This design was run with a modified .lib file in place of the original IHP SG13G2 PDK's. Gate delays, capacitances and power were changed (see the excerpt below), so these are not the results of the original IHP SG13G2. The PDK's .lef, .gds and wire RC files are unchanged.

[src/rtl/fir_err_monitor_pkg.sv]
`default_nettype none
// ============================================================================
// Module : fir_mon_pkg
// Brief  : State encoding and width helpers shared by the FIR error monitor.
// Rev    : 1.0
// ============================================================================
package fir_mon_pkg;

  typedef enum logic [1:0] {
    IDLE  = 2'd0,
    ACCUM = 2'd1,
    DRAIN = 2'd2,
    DONE  = 2'd3
  } state_e;

  function automatic int err_w(input int data_w);
    return data_w + 1;
  endfunction

  function automatic int sq_w(input int data_w);
    return 2 * data_w + 1;
  endfunction

  function automatic int sum_w(input int data_w, input int win_log2);
    return data_w + 1 + win_log2;
  endfunction

  function automatic int sq_sum_w(input int data_w, input int win_log2);
    return 2 * data_w + 1 + win_log2;
  endfunction

  function automatic int abs_w(input int data_w, input int win_log2);
    return data_w + win_log2;
  endfunction

endpackage
`default_nettype wire

[src/rtl/fir_err_monitor_if.sv]
`default_nettype none
// ============================================================================
// Module : fir_err_monitor_if
// Brief  : Sample-pair input stream and statistics-record output stream.
// Rev    : 1.0
// ============================================================================
interface fir_err_monitor_if #(
  parameter int DATA_W   = 32,
  parameter int WIN_LOG2 = 10
);
  localparam int ERR_W    = fir_mon_pkg::err_w(DATA_W);
  localparam int SUM_W    = fir_mon_pkg::sum_w(DATA_W, WIN_LOG2);
  localparam int SQSUM_W  = fir_mon_pkg::sq_sum_w(DATA_W, WIN_LOG2);
  localparam int ABSSUM_W = fir_mon_pkg::abs_w(DATA_W, WIN_LOG2);

  logic                       in_valid;
  logic                       in_ready;
  logic signed [DATA_W-1:0]   appr;
  logic signed [DATA_W-1:0]   accu;
  logic                       stat_valid;
  logic                       stat_ready;
  logic signed [SUM_W-1:0]    err_sum;
  logic signed [ERR_W-1:0]    err_mean;
  logic        [SQSUM_W-1:0]  err_sq_sum;
  logic        [ABSSUM_W-1:0] abs_sum;
  logic        [ERR_W-1:0]    max_abs_err;

  modport slave (
    input  in_valid, appr, accu, stat_ready,
    output in_ready, stat_valid, err_sum, err_mean, err_sq_sum, abs_sum, max_abs_err
  );

  modport master (
    output in_valid, appr, accu, stat_ready,
    input  in_ready, stat_valid, err_sum, err_mean, err_sq_sum, abs_sum, max_abs_err
  );
endinterface
`default_nettype wire

[src/rtl/fir_err_monitor_stage.sv]
`default_nettype none
// ============================================================================
// Module : fir_err_stage
// Brief  : Two registered stages: difference/abs values, then the square.
// Rev    : 1.0
// ============================================================================
module fir_err_stage
  import fir_mon_pkg::*;
#(
  parameter int DATA_W = 32
) (
  input  wire logic                     clk,
  input  wire logic                     rst_n,
  input  wire logic                     in_fire,
  input  wire logic signed [DATA_W-1:0] appr,
  input  wire logic signed [DATA_W-1:0] accu,
  output logic                          s1_valid,
  output logic                          s2_valid,
  output logic signed [DATA_W:0]        s2_err,
  output logic        [DATA_W:0]        s2_abs_err,
  output logic        [DATA_W-1:0]      s2_abs_accu,
  output logic        [2*DATA_W:0]      s2_sq
);
  localparam int ERR_W = err_w(DATA_W);
  localparam int SQ_W  = sq_w(DATA_W);

  logic                    s1_valid_q, s1_valid_d;
  logic signed [ERR_W-1:0] s1_err_q, s1_err_d;
  logic [ERR_W-1:0]        s1_abs_err_q, s1_abs_err_d;
  logic [DATA_W-1:0]       s1_abs_accu_q, s1_abs_accu_d;
  logic                    s2_valid_q, s2_valid_d;
  logic signed [ERR_W-1:0] s2_err_q, s2_err_d;
  logic [ERR_W-1:0]        s2_abs_err_q, s2_abs_err_d;
  logic [DATA_W-1:0]       s2_abs_accu_q, s2_abs_accu_d;
  logic [SQ_W-1:0]         s2_sq_q, s2_sq_d;
  logic signed [ERR_W-1:0] w_diff;
  logic [SQ_W-1:0]         w_abs_ext;

  always_comb begin
    // One extra bit makes the difference exact for any input pair.
    w_diff        = {appr[DATA_W-1], appr} - {accu[DATA_W-1], accu};
    w_abs_ext     = {{(SQ_W-ERR_W){1'b0}}, s1_abs_err_q};
    s1_valid_d    = in_fire;
    s1_err_d      = s1_err_q;
    s1_abs_err_d  = s1_abs_err_q;
    s1_abs_accu_d = s1_abs_accu_q;
    if (in_fire) begin
      s1_err_d      = w_diff;
      s1_abs_err_d  = w_diff[ERR_W-1] ? -w_diff : w_diff;
      // -(-2^(DATA_W-1)) wraps to the same bit pattern, read as unsigned.
      s1_abs_accu_d = accu[DATA_W-1] ? -accu : accu;
    end
    s2_valid_d    = s1_valid_q;
    s2_err_d      = s2_err_q;
    s2_abs_err_d  = s2_abs_err_q;
    s2_abs_accu_d = s2_abs_accu_q;
    s2_sq_d       = s2_sq_q;
    if (s1_valid_q) begin
      s2_err_d      = s1_err_q;
      s2_abs_err_d  = s1_abs_err_q;
      s2_abs_accu_d = s1_abs_accu_q;
      s2_sq_d       = w_abs_ext * w_abs_ext;
    end
  end

  always_ff @(posedge clk or negedge rst_n) begin
    if (!rst_n) begin
      s1_valid_q    <= 1'b0;
      s1_err_q      <= '0;
      s1_abs_err_q  <= '0;
      s1_abs_accu_q <= '0;
      s2_valid_q    <= 1'b0;
      s2_err_q      <= '0;
      s2_abs_err_q  <= '0;
      s2_abs_accu_q <= '0;
      s2_sq_q       <= '0;
    end else begin
      s1_valid_q    <= s1_valid_d;
      s1_err_q      <= s1_err_d;
      s1_abs_err_q  <= s1_abs_err_d;
      s1_abs_accu_q <= s1_abs_accu_d;
      s2_valid_q    <= s2_valid_d;
      s2_err_q      <= s2_err_d;
      s2_abs_err_q  <= s2_abs_err_d;
      s2_abs_accu_q <= s2_abs_accu_d;
      s2_sq_q       <= s2_sq_d;
    end
  end

  assign s1_valid    = s1_valid_q;
  assign s2_valid    = s2_valid_q;
  assign s2_err      = s2_err_q;
  assign s2_abs_err  = s2_abs_err_q;
  assign s2_abs_accu = s2_abs_accu_q;
  assign s2_sq       = s2_sq_q;

endmodule
`default_nettype wire

[src/rtl/fir_err_monitor.sv]
`default_nettype none
// ============================================================================
// Module : fir_err_monitor
// Brief  : Windowed error statistics for an approximate/accurate FIR pair.
// Rev    : 1.0
// ============================================================================
module fir_err_monitor
  import fir_mon_pkg::*;
#(
  parameter int DATA_W   = 32,
  parameter int WIN_LOG2 = 10
) (
  input  wire logic        clk,
  input  wire logic        rst_n,
  input  wire logic        start,
  output logic             busy,
  fir_err_monitor_if.slave bus
);
  localparam int ERR_W    = err_w(DATA_W);
  localparam int SQ_W     = sq_w(DATA_W);
  localparam int SUM_W    = sum_w(DATA_W, WIN_LOG2);
  localparam int SQSUM_W  = sq_sum_w(DATA_W, WIN_LOG2);
  localparam int ABSSUM_W = abs_w(DATA_W, WIN_LOG2);
  localparam int CNT_W    = WIN_LOG2 + 1;
  localparam logic [CNT_W-1:0] WIN_N    = CNT_W'(1 << WIN_LOG2);
  localparam logic [CNT_W-1:0] LAST_IDX = CNT_W'((1 << WIN_LOG2) - 1);
  localparam logic [CNT_W-1:0] CNT_ONE  = CNT_W'(1);

  state_e                     state_q, state_d;
  logic [CNT_W-1:0]           count_q, count_d;
  logic signed [SUM_W-1:0]    acc_err_q, acc_err_d;
  logic [SQSUM_W-1:0]         acc_sq_q, acc_sq_d;
  logic [ABSSUM_W-1:0]        acc_abs_q, acc_abs_d;
  logic [ERR_W-1:0]           acc_max_q, acc_max_d;
  logic signed [SUM_W-1:0]    out_sum_q, out_sum_d;
  logic signed [ERR_W-1:0]    out_mean_q, out_mean_d;
  logic [SQSUM_W-1:0]         out_sq_q, out_sq_d;
  logic [ABSSUM_W-1:0]        out_abs_q, out_abs_d;
  logic [ERR_W-1:0]           out_max_q, out_max_d;

  logic                       in_ready;
  logic                       fire;
  logic                       s1_valid;
  logic                       s2_valid;
  logic signed [ERR_W-1:0]    s2_err;
  logic [ERR_W-1:0]           s2_abs_err;
  logic [DATA_W-1:0]          s2_abs_accu;
  logic [SQ_W-1:0]            s2_sq;

  assign in_ready = (state_q == ACCUM) && (count_q < WIN_N);
  assign fire     = bus.in_valid && in_ready;

  fir_err_stage #(
    .DATA_W (DATA_W)
  ) u_stage (
    .clk         (clk),
    .rst_n       (rst_n),
    .in_fire     (fire),
    .appr        (bus.appr),
    .accu        (bus.accu),
    .s1_valid    (s1_valid),
    .s2_valid    (s2_valid),
    .s2_err      (s2_err),
    .s2_abs_err  (s2_abs_err),
    .s2_abs_accu (s2_abs_accu),
    .s2_sq       (s2_sq)
  );

  always_comb begin
    state_d    = state_q;
    count_d    = count_q;
    acc_err_d  = acc_err_q;
    acc_sq_d   = acc_sq_q;
    acc_abs_d  = acc_abs_q;
    acc_max_d  = acc_max_q;
    out_sum_d  = out_sum_q;
    out_mean_d = out_mean_q;
    out_sq_d   = out_sq_q;
    out_abs_d  = out_abs_q;
    out_max_d  = out_max_q;

    if (s2_valid) begin
      acc_err_d = acc_err_q + {{WIN_LOG2{s2_err[ERR_W-1]}}, s2_err};
      acc_sq_d  = acc_sq_q + {{WIN_LOG2{1'b0}}, s2_sq};
      acc_abs_d = acc_abs_q + {{WIN_LOG2{1'b0}}, s2_abs_accu};
      if (s2_abs_err > acc_max_q) begin
        acc_max_d = s2_abs_err;
      end
    end

    case (state_q)
      IDLE: begin
        if (start) begin
          state_d   = ACCUM;
          count_d   = '0;
          acc_err_d = '0;
          acc_sq_d  = '0;
          acc_abs_d = '0;
          acc_max_d = '0;
        end
      end
      ACCUM: begin
        if (fire) begin
          count_d = count_q + CNT_ONE;
          if (count_q == LAST_IDX) begin
            state_d = DRAIN;
          end
        end
      end
      DRAIN: begin
        // Once stage 1 is empty, the final sample is being folded in this cycle.
        if (!s1_valid) begin
          state_d    = DONE;
          out_sum_d  = acc_err_d;
          out_mean_d = acc_err_d[SUM_W-1:WIN_LOG2];
          out_sq_d   = acc_sq_d;
          out_abs_d  = acc_abs_d;
          out_max_d  = acc_max_d;
        end
      end
      DONE: begin
        if (bus.stat_ready) begin
          state_d = IDLE;
        end
      end
      default: state_d = IDLE;
    endcase
  end

  always_ff @(posedge clk or negedge rst_n) begin
    if (!rst_n) begin
      state_q    <= IDLE;
      count_q    <= '0;
      acc_err_q  <= '0;
      acc_sq_q   <= '0;
      acc_abs_q  <= '0;
      acc_max_q  <= '0;
      out_sum_q  <= '0;
      out_mean_q <= '0;
      out_sq_q   <= '0;
      out_abs_q  <= '0;
      out_max_q  <= '0;
    end else begin
      state_q    <= state_d;
      count_q    <= count_d;
      acc_err_q  <= acc_err_d;
      acc_sq_q   <= acc_sq_d;
      acc_abs_q  <= acc_abs_d;
      acc_max_q  <= acc_max_d;
      out_sum_q  <= out_sum_d;
      out_mean_q <= out_mean_d;
      out_sq_q   <= out_sq_d;
      out_abs_q  <= out_abs_d;
      out_max_q  <= out_max_d;
    end
  end

  assign busy            = (state_q != IDLE);
  assign bus.in_ready    = in_ready;
  assign bus.stat_valid  = (state_q == DONE);
  assign bus.err_sum     = out_sum_q;
  assign bus.err_mean    = out_mean_q;
  assign bus.err_sq_sum  = out_sq_q;
  assign bus.abs_sum     = out_abs_q;
  assign bus.max_abs_err = out_max_q;

endmodule
`default_nettype wire

[src/flat_wrapper.sv]
// flat-port wrapper written by rule: the top's interface ports become plain ports
module fir_err_monitor_flat import fir_mon_pkg::*;
#(
  parameter int DATA_W   = 32,
  parameter int WIN_LOG2 = 10
)
  (clk, rst_n, start, busy, bus_in_valid, bus_appr, bus_accu, bus_stat_ready, bus_in_ready, bus_stat_valid, bus_err_sum, bus_err_mean, bus_err_sq_sum, bus_abs_sum, bus_max_abs_err);
  fir_err_monitor_if #(.DATA_W(DATA_W), .WIN_LOG2(WIN_LOG2)) bus_i ();
  input  wire logic clk;
  input  wire logic rst_n;
  input  wire logic start;
  output logic busy;
  input wire logic [$bits(bus_i.in_valid)-1:0] bus_in_valid;
  input wire logic [$bits(bus_i.appr)-1:0] bus_appr;
  input wire logic [$bits(bus_i.accu)-1:0] bus_accu;
  input wire logic [$bits(bus_i.stat_ready)-1:0] bus_stat_ready;
  output wire logic [$bits(bus_i.in_ready)-1:0] bus_in_ready;
  output wire logic [$bits(bus_i.stat_valid)-1:0] bus_stat_valid;
  output wire logic [$bits(bus_i.err_sum)-1:0] bus_err_sum;
  output wire logic [$bits(bus_i.err_mean)-1:0] bus_err_mean;
  output wire logic [$bits(bus_i.err_sq_sum)-1:0] bus_err_sq_sum;
  output wire logic [$bits(bus_i.abs_sum)-1:0] bus_abs_sum;
  output wire logic [$bits(bus_i.max_abs_err)-1:0] bus_max_abs_err;
  assign bus_i.in_valid = bus_in_valid;
  assign bus_i.appr = bus_appr;
  assign bus_i.accu = bus_accu;
  assign bus_i.stat_ready = bus_stat_ready;
  assign bus_in_ready = bus_i.in_ready;
  assign bus_stat_valid = bus_i.stat_valid;
  assign bus_err_sum = bus_i.err_sum;
  assign bus_err_mean = bus_i.err_mean;
  assign bus_err_sq_sum = bus_i.err_sq_sum;
  assign bus_abs_sum = bus_i.abs_sum;
  assign bus_max_abs_err = bus_i.max_abs_err;
  fir_err_monitor #(.DATA_W(DATA_W), .WIN_LOG2(WIN_LOG2)) u_core (.clk(clk), .rst_n(rst_n), .start(start), .busy(busy), .bus(bus_i));
endmodule
[config.mk]
export PLATFORM = ihp-sg13g2
export DESIGN_NAME = fir_err_monitor_flat
export DESIGN_NICKNAME = d
export VERILOG_FILES = /design/src/rtl/fir_err_monitor_pkg.sv /design/src/rtl/fir_err_monitor_if.sv /design/src/rtl/fir_err_monitor_stage.sv /design/src/rtl/fir_err_monitor.sv /design/src/flat_wrapper.sv
export SDC_FILE = /design/constraint.sdc
export NUM_CORES = 2
export LEC_CHECK = 0
export BUFFER_PORTS_ARGS = -buffer_cell sg13g2_buf_2
export CAP_MARGIN = 20
export CORE_MARGIN = 30
export CORE_UTILIZATION = 28
export DETAILED_ROUTE_END_ITERATION = 16
export GPL_TIMING_DRIVEN = 0
export LIB_FILES = /design/modified/sg13g2_stdcell_typ_1p20V_25C.lib
export PLACE_DENSITY = 0.49
export SYNTH_ARGS = -nofsm -noshare
export SYNTH_HDL_FRONTEND = slang
export SYNTH_SLANG_ARGS = --single-unit
[constraint.sdc]
create_clock -name clk -period 15.5 [get_ports clk]
set_input_delay 2.325 -clock clk [delete_from_list [all_inputs] [get_ports clk]]
set_output_delay 2.325 -clock clk [all_outputs]
set_load 0.03 [all_outputs]
[ihp-sg13g2_excerpts/config.mk]
# Excerpt of ihp-sg13g2/config.mk
# The design's config.mk overrides what is set with ?=.
export DONT_USE_CELLS += \
sg13g2_lgcp_1 \
sg13g2_sighold \
sg13g2_slgcp_1 \
sg13g2_dfrbp_2
export CORE_MARGIN ?= 17.5
export PLACE_DENSITY ?= 0.65
export MIN_ROUTING_LAYER    ?= Metal2
export MAX_ROUTING_LAYER    ?= Metal5
[ihp-sg13g2_excerpts/tech.lef]
# Excerpt of ihp-sg13g2/lef/sg13g2_tech.lef
LAYER Metal2
  TYPE ROUTING ;
  DIRECTION VERTICAL ;
  PITCH 0.48 ;
  WIDTH 0.20 ;
END Metal2
LAYER Metal3
  TYPE ROUTING ;
  DIRECTION HORIZONTAL ;
  PITCH 0.42 ;
  WIDTH 0.20 ;
END Metal3
LAYER Metal4
  TYPE ROUTING ;
  DIRECTION VERTICAL ;
  PITCH 0.48 ;
  WIDTH 0.20 ;
END Metal4
LAYER Metal5
  TYPE ROUTING ;
  DIRECTION HORIZONTAL ;
  PITCH 0.42 ;
  WIDTH 0.20 ;
END Metal5
# Excerpt of ihp-sg13g2/lef/sg13g2_stdcell.lef
SITE CoreSite
  CLASS CORE ;
  SIZE 0.48 BY 3.78 ;
END CoreSite
[ihp-sg13g2_excerpts/setRC.tcl]
# Excerpt of ihp-sg13g2/setRC.tcl
# kohm/um and pF/um, for estimates until the routed wires are extracted.
set_layer_rc -layer Metal2 -resistance 2.53519E-03 -capacitance 1.69121E-04
set_layer_rc -layer Metal3 -resistance 1.54329E-03 -capacitance 1.82832E-04
set_layer_rc -layer Metal4 -resistance 6.31424E-04 -capacitance 1.66454E-04
set_layer_rc -layer Metal5 -resistance 6.84051E-04 -capacitance 8.57431E-05
set_wire_rc -signal -resistance 2.07259E-03 -capacitance 1.73072E-04
set_wire_rc -clock -resistance 2.48603E-03 -capacitance 1.44812E-04
[ihp-sg13g2_excerpts/modified/cells.lib]
/* modified .lib: these are not the original PDK's values */
/* Excerpt of the modified library that the flow read. Cells: for some kinds of gate, the type with
   the most instances after synthesis. It also covers part of the worst setup path after layout.
   Delay tables are given for some arcs of that path, cut to the rows and columns near its slews and
   loads. Where several tables fit an arc's edges, the slowest sets its delay; tables that set no
   delay on this path are left out. The other tables are samples, cut to their first index points.
   Everything else is left out. */
/* /design/modified/sg13g2_stdcell_typ_1p20V_25C.lib (modified) */
library (sg13g2_stdcell_typ_1p20V_25C) {
  delay_model : table_lookup;
  capacitive_load_unit (1,pf);
  leakage_power_unit : "1pW";
  time_unit : "1ns";
  voltage_unit : "1V";
  nom_voltage : 1.2;
  power_lut_template (POWER_7x7ds1) {
    variable_1 : input_transition_time;
    variable_2 : total_output_net_capacitance;
  }
  lu_table_template (TIMING_DELAY_7x7ds1) {
    variable_1 : input_net_transition;
    variable_2 : total_output_net_capacitance;
  }
  power_lut_template (passive_POWER_7x1ds1) {
    variable_1 : input_transition_time;
  }
  cell (sg13g2_a21oi_1) {
    area : 9.072;
    cell_leakage_power : 61.8176;
    pin (Y) {
      direction : "output";
      function : "!((A1*A2)+B1)";
      timing () {
        related_pin : "A2";
        timing_sense : negative_unate;
        timing_type : combinational;
        cell_fall (TIMING_DELAY_7x7ds1) {
          index_1 ("0.0186, 0.0966");
          index_2 ("0.001, 0.0234, 0.039");
          values ( \
            "0.0415401, 0.131331, 0.19214", \
            "0.0688989, 0.166804, 0.228118" \
          );
        }
      }
    }
    pin (A1) {
      direction : "input";
      capacitance : 0.00289336;
      rise_capacitance : 0.00286648;
      fall_capacitance : 0.00292024;
    }
    pin (A2) {
      direction : "input";
      capacitance : 0.00292751;
      rise_capacitance : 0.00297199;
      fall_capacitance : 0.00288303;
    }
    pin (B1) {
      direction : "input";
      capacitance : 0.00276316;
      rise_capacitance : 0.00283085;
      fall_capacitance : 0.00269548;
    }
  }
  cell (sg13g2_and2_1) {
    area : 9.072;
    cell_leakage_power : 55.044;
    pin (X) {
      direction : "output";
      function : "(A*B)";
      timing () {
        related_pin : "A";
        timing_sense : positive_unate;
        timing_type : combinational;
        cell_rise (TIMING_DELAY_7x7ds1) {
          index_1 ("0.0966, 0.174");
          index_2 ("0.001, 0.0234, 0.039");
          values ( \
            "0.146746, 0.250685, 0.315689", \
            "0.17822, 0.283391, 0.348732" \
          );
        }
      }
    }
    pin (A) {
      direction : "input";
      capacitance : 0.00315277;
      rise_capacitance : 0.00315502;
      fall_capacitance : 0.00315052;
    }
    pin (B) {
      direction : "input";
      capacitance : 0.00314479;
      rise_capacitance : 0.00321098;
      fall_capacitance : 0.0030786;
    }
  }
  cell (sg13g2_buf_1) {
    area : 7.2576;
    cell_leakage_power : 70.6029;
    pin (X) {
      direction : "output";
      function : "A";
    }
    pin (A) {
      direction : "input";
      capacitance : 0.00303294;
      rise_capacitance : 0.00307226;
      fall_capacitance : 0.00299363;
    }
  }
  cell (sg13g2_buf_8) {
    area : 23.5872;
    pin (X) {
      direction : "output";
      function : "A";
      timing () {
        related_pin : "A";
        timing_sense : positive_unate;
        timing_type : combinational;
        cell_rise (TIMING_DELAY_7x7ds1) {
          index_1 ("0.174, 0.3294, 0.6408");
          index_2 ("0.001, 0.1872");
          values ( \
            "0.183328, 0.301097", \
            "0.238458, 0.363145", \
            "0.31447, 0.453969" \
          );
        }
      }
    }
    pin (A) {
      direction : "input";
      capacitance : 0.0114781;
      rise_capacitance : 0.0116699;
      fall_capacitance : 0.0112864;
    }
  }
  cell (sg13g2_dfrbpq_1) {
    area : 48.9888;
    cell_leakage_power : 255.258;
    pin (Q) {
      direction : "output";
      function : "IQ";
      timing () {
        related_pin : "CLK";
        timing_sense : non_unate;
        timing_type : rising_edge;
        cell_rise (TIMING_DELAY_7x7ds1) {
          index_1 ("0.0186, 0.0966, 0.174");
          index_2 ("0.0648, 0.108");
          values ( \
            "0.32664, 0.442595", \
            "0.363407, 0.479439", \
            "0.388167, 0.504163" \
          );
        }
      }
    }
    pin (CLK) {
      direction : "input";
      capacitance : 0.00379446;
      rise_capacitance : 0.00406801;
      fall_capacitance : 0.00347532;
      internal_power () {
        rise_power (passive_POWER_7x1ds1) {
          index_1 ("0.0186, 0.0966, 0.174");
          values ( \
            "0.00651761, 0.00628969, 0.00630527" \
          );
        }
      }
    }
    pin (D) {
      direction : "input";
      capacitance : 0.00194488;
      rise_capacitance : 0.00193106;
      fall_capacitance : 0.00195872;
    }
    pin (RESET_B) {
      direction : "input";
      capacitance : 0.00696872;
      rise_capacitance : 0.00698233;
      fall_capacitance : 0.00695738;
    }
    ff (IQ,IQN) {
      clear : "RESET_B'";
      clocked_on : "CLK";
      next_state : "D";
    }
  }
  cell (sg13g2_inv_1) {
    area : 5.4432;
    cell_leakage_power : 43.4722;
    pin (Y) {
      direction : "output";
      function : "!(A)";
      timing () {
        related_pin : "A";
        timing_sense : negative_unate;
        timing_type : combinational;
        cell_rise (TIMING_DELAY_7x7ds1) {
          index_1 ("0.0186, 0.0966, 0.174");
          index_2 ("0.001, 0.0234, 0.039");
          values ( \
            "0.0257059, 0.106121, 0.160171", \
            "0.0497917, 0.159224, 0.215427", \
            "0.0618241, 0.201288, 0.264046" \
          );
        }
      }
    }
    pin (A) {
      direction : "input";
      capacitance : 0.00321154;
      rise_capacitance : 0.0032695;
      fall_capacitance : 0.0031536;
    }
  }
  cell (sg13g2_mux2_1) {
    area : 18.144;
    cell_leakage_power : 174.901;
    pin (X) {
      direction : "output";
      function : "(!S*A0)+(S*A1)";
      timing () {
        related_pin : "A1";
        timing_sense : positive_unate;
        timing_type : combinational;
        cell_fall (TIMING_DELAY_7x7ds1) {
          index_1 ("0.0186, 0.0966, 0.174");
          index_2 ("0.001, 0.0234, 0.039");
          values ( \
            "0.15034, 0.26624, 0.324392", \
            "0.199446, 0.316877, 0.375331", \
            "0.236683, 0.357408, 0.416288" \
          );
        }
      }
    }
    pin (A0) {
      direction : "input";
      capacitance : 0.0025303;
      rise_capacitance : 0.00256894;
      fall_capacitance : 0.00249165;
    }
    pin (A1) {
      direction : "input";
      capacitance : 0.002625;
      rise_capacitance : 0.00266348;
      fall_capacitance : 0.00258651;
    }
    pin (S) {
      direction : "input";
      capacitance : 0.00459578;
      rise_capacitance : 0.0046379;
      fall_capacitance : 0.00455367;
    }
  }
  cell (sg13g2_nand2_1) {
    area : 7.2576;
    cell_leakage_power : 33.3107;
    pin (Y) {
      direction : "output";
      function : "!(A*B)";
    }
    pin (A) {
      direction : "input";
      capacitance : 0.00398258;
      rise_capacitance : 0.00404014;
      fall_capacitance : 0.00392502;
    }
    pin (B) {
      direction : "input";
      capacitance : 0.00410981;
      rise_capacitance : 0.00427252;
      fall_capacitance : 0.00394708;
    }
  }
  cell (sg13g2_nand2b_1) {
    area : 9.072;
    pin (Y) {
      direction : "output";
      function : "!(!A_N*B)";
      timing () {
        related_pin : "B";
        timing_sense : negative_unate;
        timing_type : combinational;
        cell_fall (TIMING_DELAY_7x7ds1) {
          index_1 ("0.0966, 0.174");
          index_2 ("0.001, 0.0234");
          values ( \
            "0.0654509, 0.179724", \
            "0.0807057, 0.212749" \
          );
        }
      }
    }
    pin (A_N) {
      direction : "input";
      capacitance : 0.00309421;
      rise_capacitance : 0.0031355;
      fall_capacitance : 0.00305292;
    }
    pin (B) {
      direction : "input";
      capacitance : 0.00417501;
      rise_capacitance : 0.00433832;
      fall_capacitance : 0.00401172;
    }
  }
  cell (sg13g2_nor2_1) {
    area : 7.2576;
    cell_leakage_power : 39.8033;
    pin (Y) {
      direction : "output";
      function : "!(A+B)";
      timing () {
        related_pin : "B";
        timing_sense : negative_unate;
        timing_type : combinational;
        cell_rise (TIMING_DELAY_7x7ds1) {
          index_1 ("0.0186, 0.0966, 0.174, 0.3294, 0.6408");
          index_2 ("0.001, 0.0234, 0.039, 0.0648");
          values ( \
            "0.0375703, 0.177957, 0.273456, 0.430554", \
            "0.0618174, 0.215379, 0.310984, 0.468687", \
            "0.0749147, 0.250636, 0.347605, 0.505233", \
            "0.0927888, 0.312558, 0.419552, 0.582194", \
            "0.116852, 0.405619, 0.537861, 0.723378" \
          );
        }
      }
    }
    pin (A) {
      direction : "input";
      capacitance : 0.00377044;
      rise_capacitance : 0.0037351;
      fall_capacitance : 0.00380578;
    }
    pin (B) {
      direction : "input";
      capacitance : 0.00361963;
      rise_capacitance : 0.00371103;
      fall_capacitance : 0.00352822;
    }
  }
  cell (sg13g2_o21ai_1) {
    area : 9.072;
    cell_leakage_power : 49.3896;
    pin (Y) {
      direction : "output";
      function : "!((A1+A2)*B1)";
      timing () {
        related_pin : "A2";
        timing_sense : negative_unate;
        timing_type : combinational;
        cell_fall (TIMING_DELAY_7x7ds1) {
          index_1 ("0.174, 0.3294, 0.6408");
          index_2 ("0.001, 0.0234");
          values ( \
            "0.0820457, 0.215441", \
            "0.098429, 0.266188", \
            "0.115436, 0.34273" \
          );
        }
      }
      internal_power () {
        related_pin : "B1";
        rise_power (POWER_7x7ds1) {
          index_1 ("0.0186, 0.0966, 0.174");
          index_2 ("0.001, 0.0234");
          values ( \
            "0.00126008, 0.0016422", \
            "0.00114597, 0.00146658", \
            "0.00125629, 0.00135895" \
          );
        }
      }
    }
    pin (A1) {
      direction : "input";
      capacitance : 0.00458531;
      rise_capacitance : 0.00471128;
      fall_capacitance : 0.00445933;
    }
    pin (A2) {
      direction : "input";
      capacitance : 0.00454322;
      rise_capacitance : 0.00479745;
      fall_capacitance : 0.00428898;
    }
    pin (B1) {
      direction : "input";
      capacitance : 0.0043651;
      rise_capacitance : 0.00448748;
      fall_capacitance : 0.00424271;
    }
  }
  cell (sg13g2_or2_1) {
    area : 9.072;
    cell_leakage_power : 85.0223;
    pin (X) {
      direction : "output";
      function : "(A+B)";
      timing () {
        related_pin : "A";
        timing_sense : positive_unate;
        timing_type : combinational;
        cell_rise (TIMING_DELAY_7x7ds1) {
          index_1 ("0.0186, 0.0966");
          index_2 ("0.001, 0.0234, 0.039");
          values ( \
            "0.0687674, 0.149256, 0.202244", \
            "0.114107, 0.195234, 0.248287" \
          );
        }
      }
    }
    pin (A) {
      direction : "input";
      capacitance : 0.00298719;
      rise_capacitance : 0.00297575;
      fall_capacitance : 0.00299861;
    }
    pin (B) {
      direction : "input";
      capacitance : 0.00277952;
      rise_capacitance : 0.00284224;
      fall_capacitance : 0.00271678;
    }
  }
  cell (sg13g2_xnor2_1) {
    area : 14.5152;
    cell_leakage_power : 130.494;
    pin (Y) {
      direction : "output";
      function : "!(A^B)";
      timing () {
        related_pin : "B";
        timing_sense : positive_unate;
        timing_type : combinational;
        when : "A";
        cell_fall (TIMING_DELAY_7x7ds1) {
          index_1 ("0.0186, 0.0966, 0.174");
          index_2 ("0.001, 0.0234");
          values ( \
            "0.117981, 0.267632", \
            "0.170491, 0.324098", \
            "0.204587, 0.360092" \
          );
        }
      }
      internal_power () {
        related_pin : "B";
        rise_power (POWER_7x7ds1) {
          index_1 ("0.0186, 0.0966");
          index_2 ("0.001, 0.0234");
          values ( \
            "0.00723874, 0.00720866", \
            "0.0069319, 0.00707536" \
          );
        }
      }
    }
    pin (A) {
      direction : "input";
      capacitance : 0.00590288;
      rise_capacitance : 0.00593773;
      fall_capacitance : 0.00586803;
    }
    pin (B) {
      direction : "input";
      capacitance : 0.00534273;
      rise_capacitance : 0.00536509;
      fall_capacitance : 0.00532036;
    }
  }
}
Results with the modified .lib:
Use of the excerpt's cells after synthesis
Cells by type: nand2_1 (count 1712, total area 12425.0 um^2); xnor2_1 (count 1454, total area 21105.1 um^2); o21ai_1 (count 1382, total area 12537.5 um^2); buf_1 (count 1054, total area 7649.5 um^2); nor2_1 (count 1033, total area 7497.1 um^2); a21oi_1 (count 720, total area 6531.8 um^2); dfrbpq_1 (count 656, total area 32136.7 um^2); inv_1 (count 335, total area 1823.5 um^2); mux2_1 (count 321, total area 5824.2 um^2); and2_1 (count 272, total area 2467.6 um^2); nand2b_1 (count 253, total area 2295.2 um^2); or2_1 (count 202, total area 1832.5 um^2); buf_8 (count 116, total area 2736.1 um^2); other types (28) (count 2890, total area 35102.6 um^2); all cells (count 12400, total area 151964.5 um^2).

Cell delays on the worst setup path of the routed design
With extracted wires. A load is pins plus wire; the timer also models wire resistance, so a delay can differ from the table's value at that load.

Path type: flip-flop to flip-flop. Launch clock arrival: 0.6398 ns.

Arc by arc: dfrbpq_1 (pins CLK to Q, edge in and out rise to rise, input wire delay 0.0000 ns, input transition 0.0445 ns, load capacitance 0.0708 pF, cell delay 0.3505 ns); buf_8 (pins A to X, edge in and out rise to rise, input wire delay 0.0087 ns, input transition 0.2821 ns, load capacitance 0.0253 pF, cell delay 0.2376 ns); buf_1 (pins A to X, edge in and out rise to rise, input wire delay 0.0001 ns, input transition 0.0585 ns, load capacitance 0.0949 pF, cell delay 0.5118 ns); buf_8 (pins A to X, edge in and out rise to rise, input wire delay 0.0039 ns, input transition 0.6027 ns, load capacitance 0.0271 pF, cell delay 0.3244 ns); buf_1 (pins A to X, edge in and out rise to rise, input wire delay 0.0007 ns, input transition 0.0787 ns, load capacitance 0.1250 pF, cell delay 0.6544 ns); buf_4 (pins A to X, edge in and out rise to rise, input wire delay 0.0021 ns, input transition 0.7895 ns, load capacitance 0.0339 pF, cell delay 0.4759 ns); buf_1 (pins A to X, edge in and out rise to rise, input wire delay 0.0004 ns, input transition 0.1185 ns, load capacitance 0.1190 pF, cell delay 0.6496 ns); buf_4 (pins A to X, edge in and out rise to rise, input wire delay 0.0066 ns, input transition 0.7525 ns, load capacitance 0.0500 pF, cell delay 0.4918 ns); buf_1 (pins A to X, edge in and out rise to rise, input wire delay 0.0010 ns, input transition 0.1363 ns, load capacitance 0.0919 pF, cell delay 0.5422 ns); buf_8 (pins A to X, edge in and out rise to rise, input wire delay 0.0036 ns, input transition 0.5834 ns, load capacitance 0.0425 pF, cell delay 0.3307 ns); buf_1 (pins A to X, edge in and out rise to rise, input wire delay 0.0008 ns, input transition 0.0859 ns, load capacitance 0.1124 pF, cell delay 0.6066 ns); buf_4 (pins A to X, edge in and out rise to rise, input wire delay 0.0005 ns, input transition 0.7104 ns, load capacitance 0.0551 pF, cell delay 0.4888 ns); [20 not listed]; buf_1 (pins A to X, edge in and out rise to rise, input wire delay 0.0000 ns, input transition 0.0461 ns, load capacitance 0.0175 pF, cell delay 0.1705 ns); nand2b_1 (pins B to Y, edge in and out rise to fall, input wire delay 0.0001 ns, input transition 0.1228 ns, load capacitance 0.0085 pF, cell delay 0.1110 ns); nor2_1 (pins B to Y, edge in and out fall to rise, input wire delay 0.0000 ns, input transition 0.0755 ns, load capacitance 0.0154 pF, cell delay 0.1516 ns); and2_1 (pins A to X, edge in and out rise to rise, input wire delay 0.0001 ns, input transition 0.1614 ns, load capacitance 0.0033 pF, cell delay 0.1840 ns); buf_1 (pins A to X, edge in and out rise to rise, input wire delay 0.0000 ns, input transition 0.0480 ns, load capacitance 0.0485 pF, cell delay 0.3064 ns); nand2_1 (pins B to Y, edge in and out rise to fall, input wire delay 0.0023 ns, input transition 0.3137 ns, load capacitance 0.0232 pF, cell delay 0.2579 ns); nor2_1 (pins B to Y, edge in and out fall to rise, input wire delay 0.0004 ns, input transition 0.1870 ns, load capacitance 0.0367 pF, cell delay 0.3379 ns); o21ai_1 (pins A2 to Y, edge in and out rise to fall, input wire delay 0.0022 ns, input transition 0.3390 ns, load capacitance 0.0080 pF, cell delay 0.1521 ns); nand2_1 (pins B to Y, edge in and out fall to rise, input wire delay 0.0001 ns, input transition 0.1016 ns, load capacitance 0.0065 pF, cell delay 0.0786 ns); a21oi_1 (pins A2 to Y, edge in and out rise to fall, input wire delay 0.0001 ns, input transition 0.0573 ns, load capacitance 0.0066 pF, cell delay 0.0783 ns); xnor2_1 (pins B to Y, edge in and out fall to fall, input wire delay 0.0000 ns, input transition 0.0653 ns, load capacitance 0.0044 pF, cell delay 0.1722 ns); mux2_1 (pins A1 to X, edge in and out fall to fall, input wire delay 0.0000 ns, input transition 0.1535 ns, load capacitance 0.0024 pF, cell delay 0.2340 ns).

Arrival time: 15.7550 ns. Required time: 16.0882 ns. Slack: 0.3333 ns.

Results with the modified .lib:
==> impl_metrics.py <==
metrics = {
    "outcome": {
        "outcome": "finished with violations",
        "violations": "max-fanout violations",
    },
    "timing": {
        "tightestPinTransition_ns": 1.126,
        "slew_headroom": 0.5509,
        "period_share": 0.9785,
        "final-hold-violation-count": 0,
        "fin_skew_ns": 0.09258,
        "setup_viol": 0,
        "rsz0062_at_grt": "no",
        "timing.fmax_mhz": 65.93,
        "drv_fanout": 1,
        "period_minus_slack_ns": 15.17,
        "drv_slew": 0,
    },
    "worst_setup_path": {
        "critPathSlowestCell": "buf_1",
        "end_kind": "register",
        "slowest_delay_ns": 0.81,
        "path_class": "reg -> reg",
        "worst_setup_path_start_kind": "register",
        "required_ns": 16.09,
        "crit_fanout": 8,
        "crit_top_cell": "buf_1",
        "reg2regPathDepth": 43,
        "crit_arrival_ns": 15.75,
    },
    "finish": {
        "final_cells": 13400,
        "multiInputGateArea_sq_um": 104300,
        "drive_gt1_frac": 0.06035,
        "fin_nets": 13440,
        "seq_area_sq_um": 32140,
        "nFillCells": 37230,
        "area_growth_syn_to_layout_pct": 7.958,
    },
    "global_routing": {
        "grt_max_degree": 17,
        "grt_pass1_vias": 86610,
        "grt_util_all_layers": 0.1044,
        "grt_overflow_total": 0,
        "grt_pass1_wl_mm": 730.4,
        "antenna_found_initial": 14,
    },
    "drt": {
        "detail_route.vias_per_cell": 6.735,
        "drt-wirelength-per-cell_um": 40.20,
        "dr.pass1.iters": 5,
        "ant_nets": 0,
        "vias": 90240,
        "drc": 0,
        "drtIter0Drc": 7425,
        "wirelength_mm": 538.6,
    },
    "floorplan": {
        "fp.dieArea_sq_um": 634800,
        "rows": 194,
        "die_h_um": 796.7,
        "initial_utilization": 0.2815,
        "n_tap_cell": 0,
        "ioPinCount": 298,
        "fp.coreArea_sq_um": 540000,
        "die_w_um": 796.7,
    },
    "hold_path": {
        "hold_depth": 2,
        "hp-class": "reg -> reg",
    },
    "placed_design": {
        "port_buffers": 270,
        "placed_cells": 13270,
        "hpwl_mm": 463.2,
        "gp_congestion": 0.6173,
    },
    "cts": {
        "cts_max_path_buffers": 3,
        "postCtsSetupRepairBufs": 0,
        "root_buffer": "buf_16",
        "cts.reportedPaths.clkPinSlew_ns": 0.05,
        "cts_resized": 0,
        "cts.sinks": 656,
        "clk_latency_ns": 0.73,
        "cts_buffers": 100,
        "cts_tree": "done",
        "hold_buffers": 0,
        "h-tree-depth": 4,
    },
    "yosys": {
        "yosysUniqueCellTypes": 41,
        "synth.avg_cell_area_sq_um": 12.26,
        "synth-seq-cells": 656,
        "syn_area_sq_um": 152000,
        "yosysWarnings": 1,
        "synth_top_flop_cell": "dfrbpq_1",
        "synth_cells": 12400,
        "synth-seq-area-share": 0.2115,
        "syn-num-nets": 12470,
    },
    "job": {
        "maxCapViolCount": 0,
    },
}
==> cell type report <==
cell class / count / area share
antenna: 12 / 0.0003981
buffer: 1435 / 0.08350
clock buffer: 115 / 0.03166
inverter: 340 / 0.01134
multi-input combinational: 9969 / 0.6356
sequential: 656 / 0.1959
timing repair buffer: 873 / 0.04166
==> cell usage after synthesis (4+ instances only) <==
master | instances | area share
inv_1 | 335 | 0.012
a21o_1 | 286 | 0.024
nand3b_1 | 62 | 0.0052
xnor2_1 | 1454 | 0.14
nand2b_1 | 253 | 0.015
nand3_1 | 235 | 0.014
xor2_1 | 732 | 0.070
a21oi_1 | 720 | 0.043
nor4_2 | 4 | 0.00057
or3_1 | 57 | 0.0048
and3_1 | 76 | 0.0064
o21ai_1 | 1382 | 0.083
buf_16 | 8 | 0.0024
nor2b_1 | 200 | 0.012
inv_2 | 5 | 0.00024
and4_1 | 44 | 0.0042
a22oi_1 | 255 | 0.018
or2_1 | 202 | 0.012
nor2_1 | 1033 | 0.049
nor3_1 | 204 | 0.012
nand2_1 | 1712 | 0.082
nor4_1 | 72 | 0.0052
a21oi_2 | 4 | 0.00038
buf_1 | 1054 | 0.050
buf_2 | 143 | 0.0085
buf_8 | 116 | 0.018
a221oi_1 | 135 | 0.013
buf_4 | 114 | 0.011
nand2_2 | 15 | 0.0011
mux2_1 | 321 | 0.038
dfrbpq_1 | 656 | 0.21
and2_1 | 272 | 0.016
or4_1 | 28 | 0.0027
nand4_1 | 196 | 0.014
==> sequential cells by signal, indices dropped and copies added (netlist names) <==
signal	cells
u_core.bus.err_sq_sum	75
u_core.u_stage.s2_valid	1
u_core.u_stage.s1_valid	1
u_core.bus.err_mean	33
u_core.u_stage.s2_sq	63
u_core.state_q	2
u_core.u_stage.s2_err	33
u_core.acc_sq_q	75
u_core.bus.max_abs_err	33
u_core.acc_max_q	33
u_core.u_stage.s2_abs_err	31
u_core.u_stage.s1_abs_err_q	32
u_core.u_stage.s2_abs_accu	32
u_core.bus.abs_sum	42
u_core.u_stage.s1_err_q	32
u_core.acc_abs_q	42
u_core.count_q	11
u_core.bus.err_sum	10
u_core.u_stage.s1_abs_accu_q	32
u_core.acc_err_q	43
==> critical path, delay by kind of cell, from the launching register on <==
family / cells / cell delay, ns
simple gates: 8 / 1.40
mux: 1 / 0.23
xor+xnor: 9 / 3.07
flops: 1 / 0.35
buf+inv: 21 / 9.43
compound gates: 4 / 0.58
==> placed cells by master, fill, tap and decap left out, types with 135 or more instances in the layout <==
| master | n |
|---|---|
| a221oi_1 | 135 |
| o21ai_1 | 1382 |
| inv_1 | 335 |
| nand2_1 | 1712 |
| nor2b_1 | 200 |
| xor2_1 | 732 |
| nand2b_1 | 253 |
| nor2_1 | 1033 |
| nand4_1 | 196 |
| dfrbpq_1 | 656 |
| buf_1 | 1656 |
| or2_1 | 202 |
| a21oi_1 | 720 |
| a21o_1 | 286 |
| mux2_1 | 321 |
| nor3_1 | 204 |
| a22oi_1 | 255 |
| buf_2 | 413 |
| nand3_1 | 235 |
| and2_1 | 272 |
| xnor2_1 | 1454 |
==> metrics by stage <==
| step | utilization | worst slack (ns) | setup TNS [ns] | hold WS [ns] | instance area (sq um) |
|---|---|---|---|---|---|
| 6_report | 0.3039 | 0.3333 | 0 | 0.3002 | 164100 |
| 5_1_grt | 0.3038 | 0.1821 | 0 | 0.09076 | 164000 |
| 4_1_cts | 0.3037 | 0.9144 | 0 | 0.1098 | 164000 |
| 3_5_place_dp | 0.2941 | 0.8466 | 0 | 0.1921 | 158800 |
| 3_3_place_gp | 0.2860 | -3.033 | -1744.47 | 0.1908 | 154400 |
| 2_1_floorplan | - | 7.658 | 0 | 0.1893 | 152000 |
==> layer usage <==
metal / wire, um / part of all wire / track usage
Metal3: 245200 / 0.46 / 0.1786
Metal5: 16820 / 0.031 / 0.008097
Metal4: 55850 / 0.10 / 0.02419
Metal2: 220700 / 0.41 / 0.2105
==> kinds of logic after synthesis <==
family / share of synthesized area
AO/OA/AOI/OAI: 0.1809
XOR/XNOR: 0.2088
buffers and inverters: 0.1024
flip-flops: 0.2115
multiplexers: 0.03858
AND/OR/NAND/NOR: 0.2579
==> path summary, 6_finish.rpt <==
check / start / endpoint / slack, ns
max: u_core.u_stage.s1_abs_err_q[4] / u_core.u_stage.s2_sq[54] / 0.33
min: u_core.bus.err_sq_sum[73] / u_core.bus.err_sq_sum[73] / 0.30
max reg2reg: u_core.u_stage.s1_abs_err_q[4] / u_core.u_stage.s2_sq[54] / 0.33
min reg2reg: u_core.bus.err_sq_sum[73] / u_core.bus.err_sq_sum[73] / 0.30
max in group asynchronous: rst_n / u_core.bus.max_abs_err[11] / 10.59
min in group asynchronous: rst_n / u_core.u_stage.s2_sq[7] / 2.97
Power is left out: the tool's default activity adds up to more than one toggle a clock period on the data nets, which glitch-free logic cannot reach.
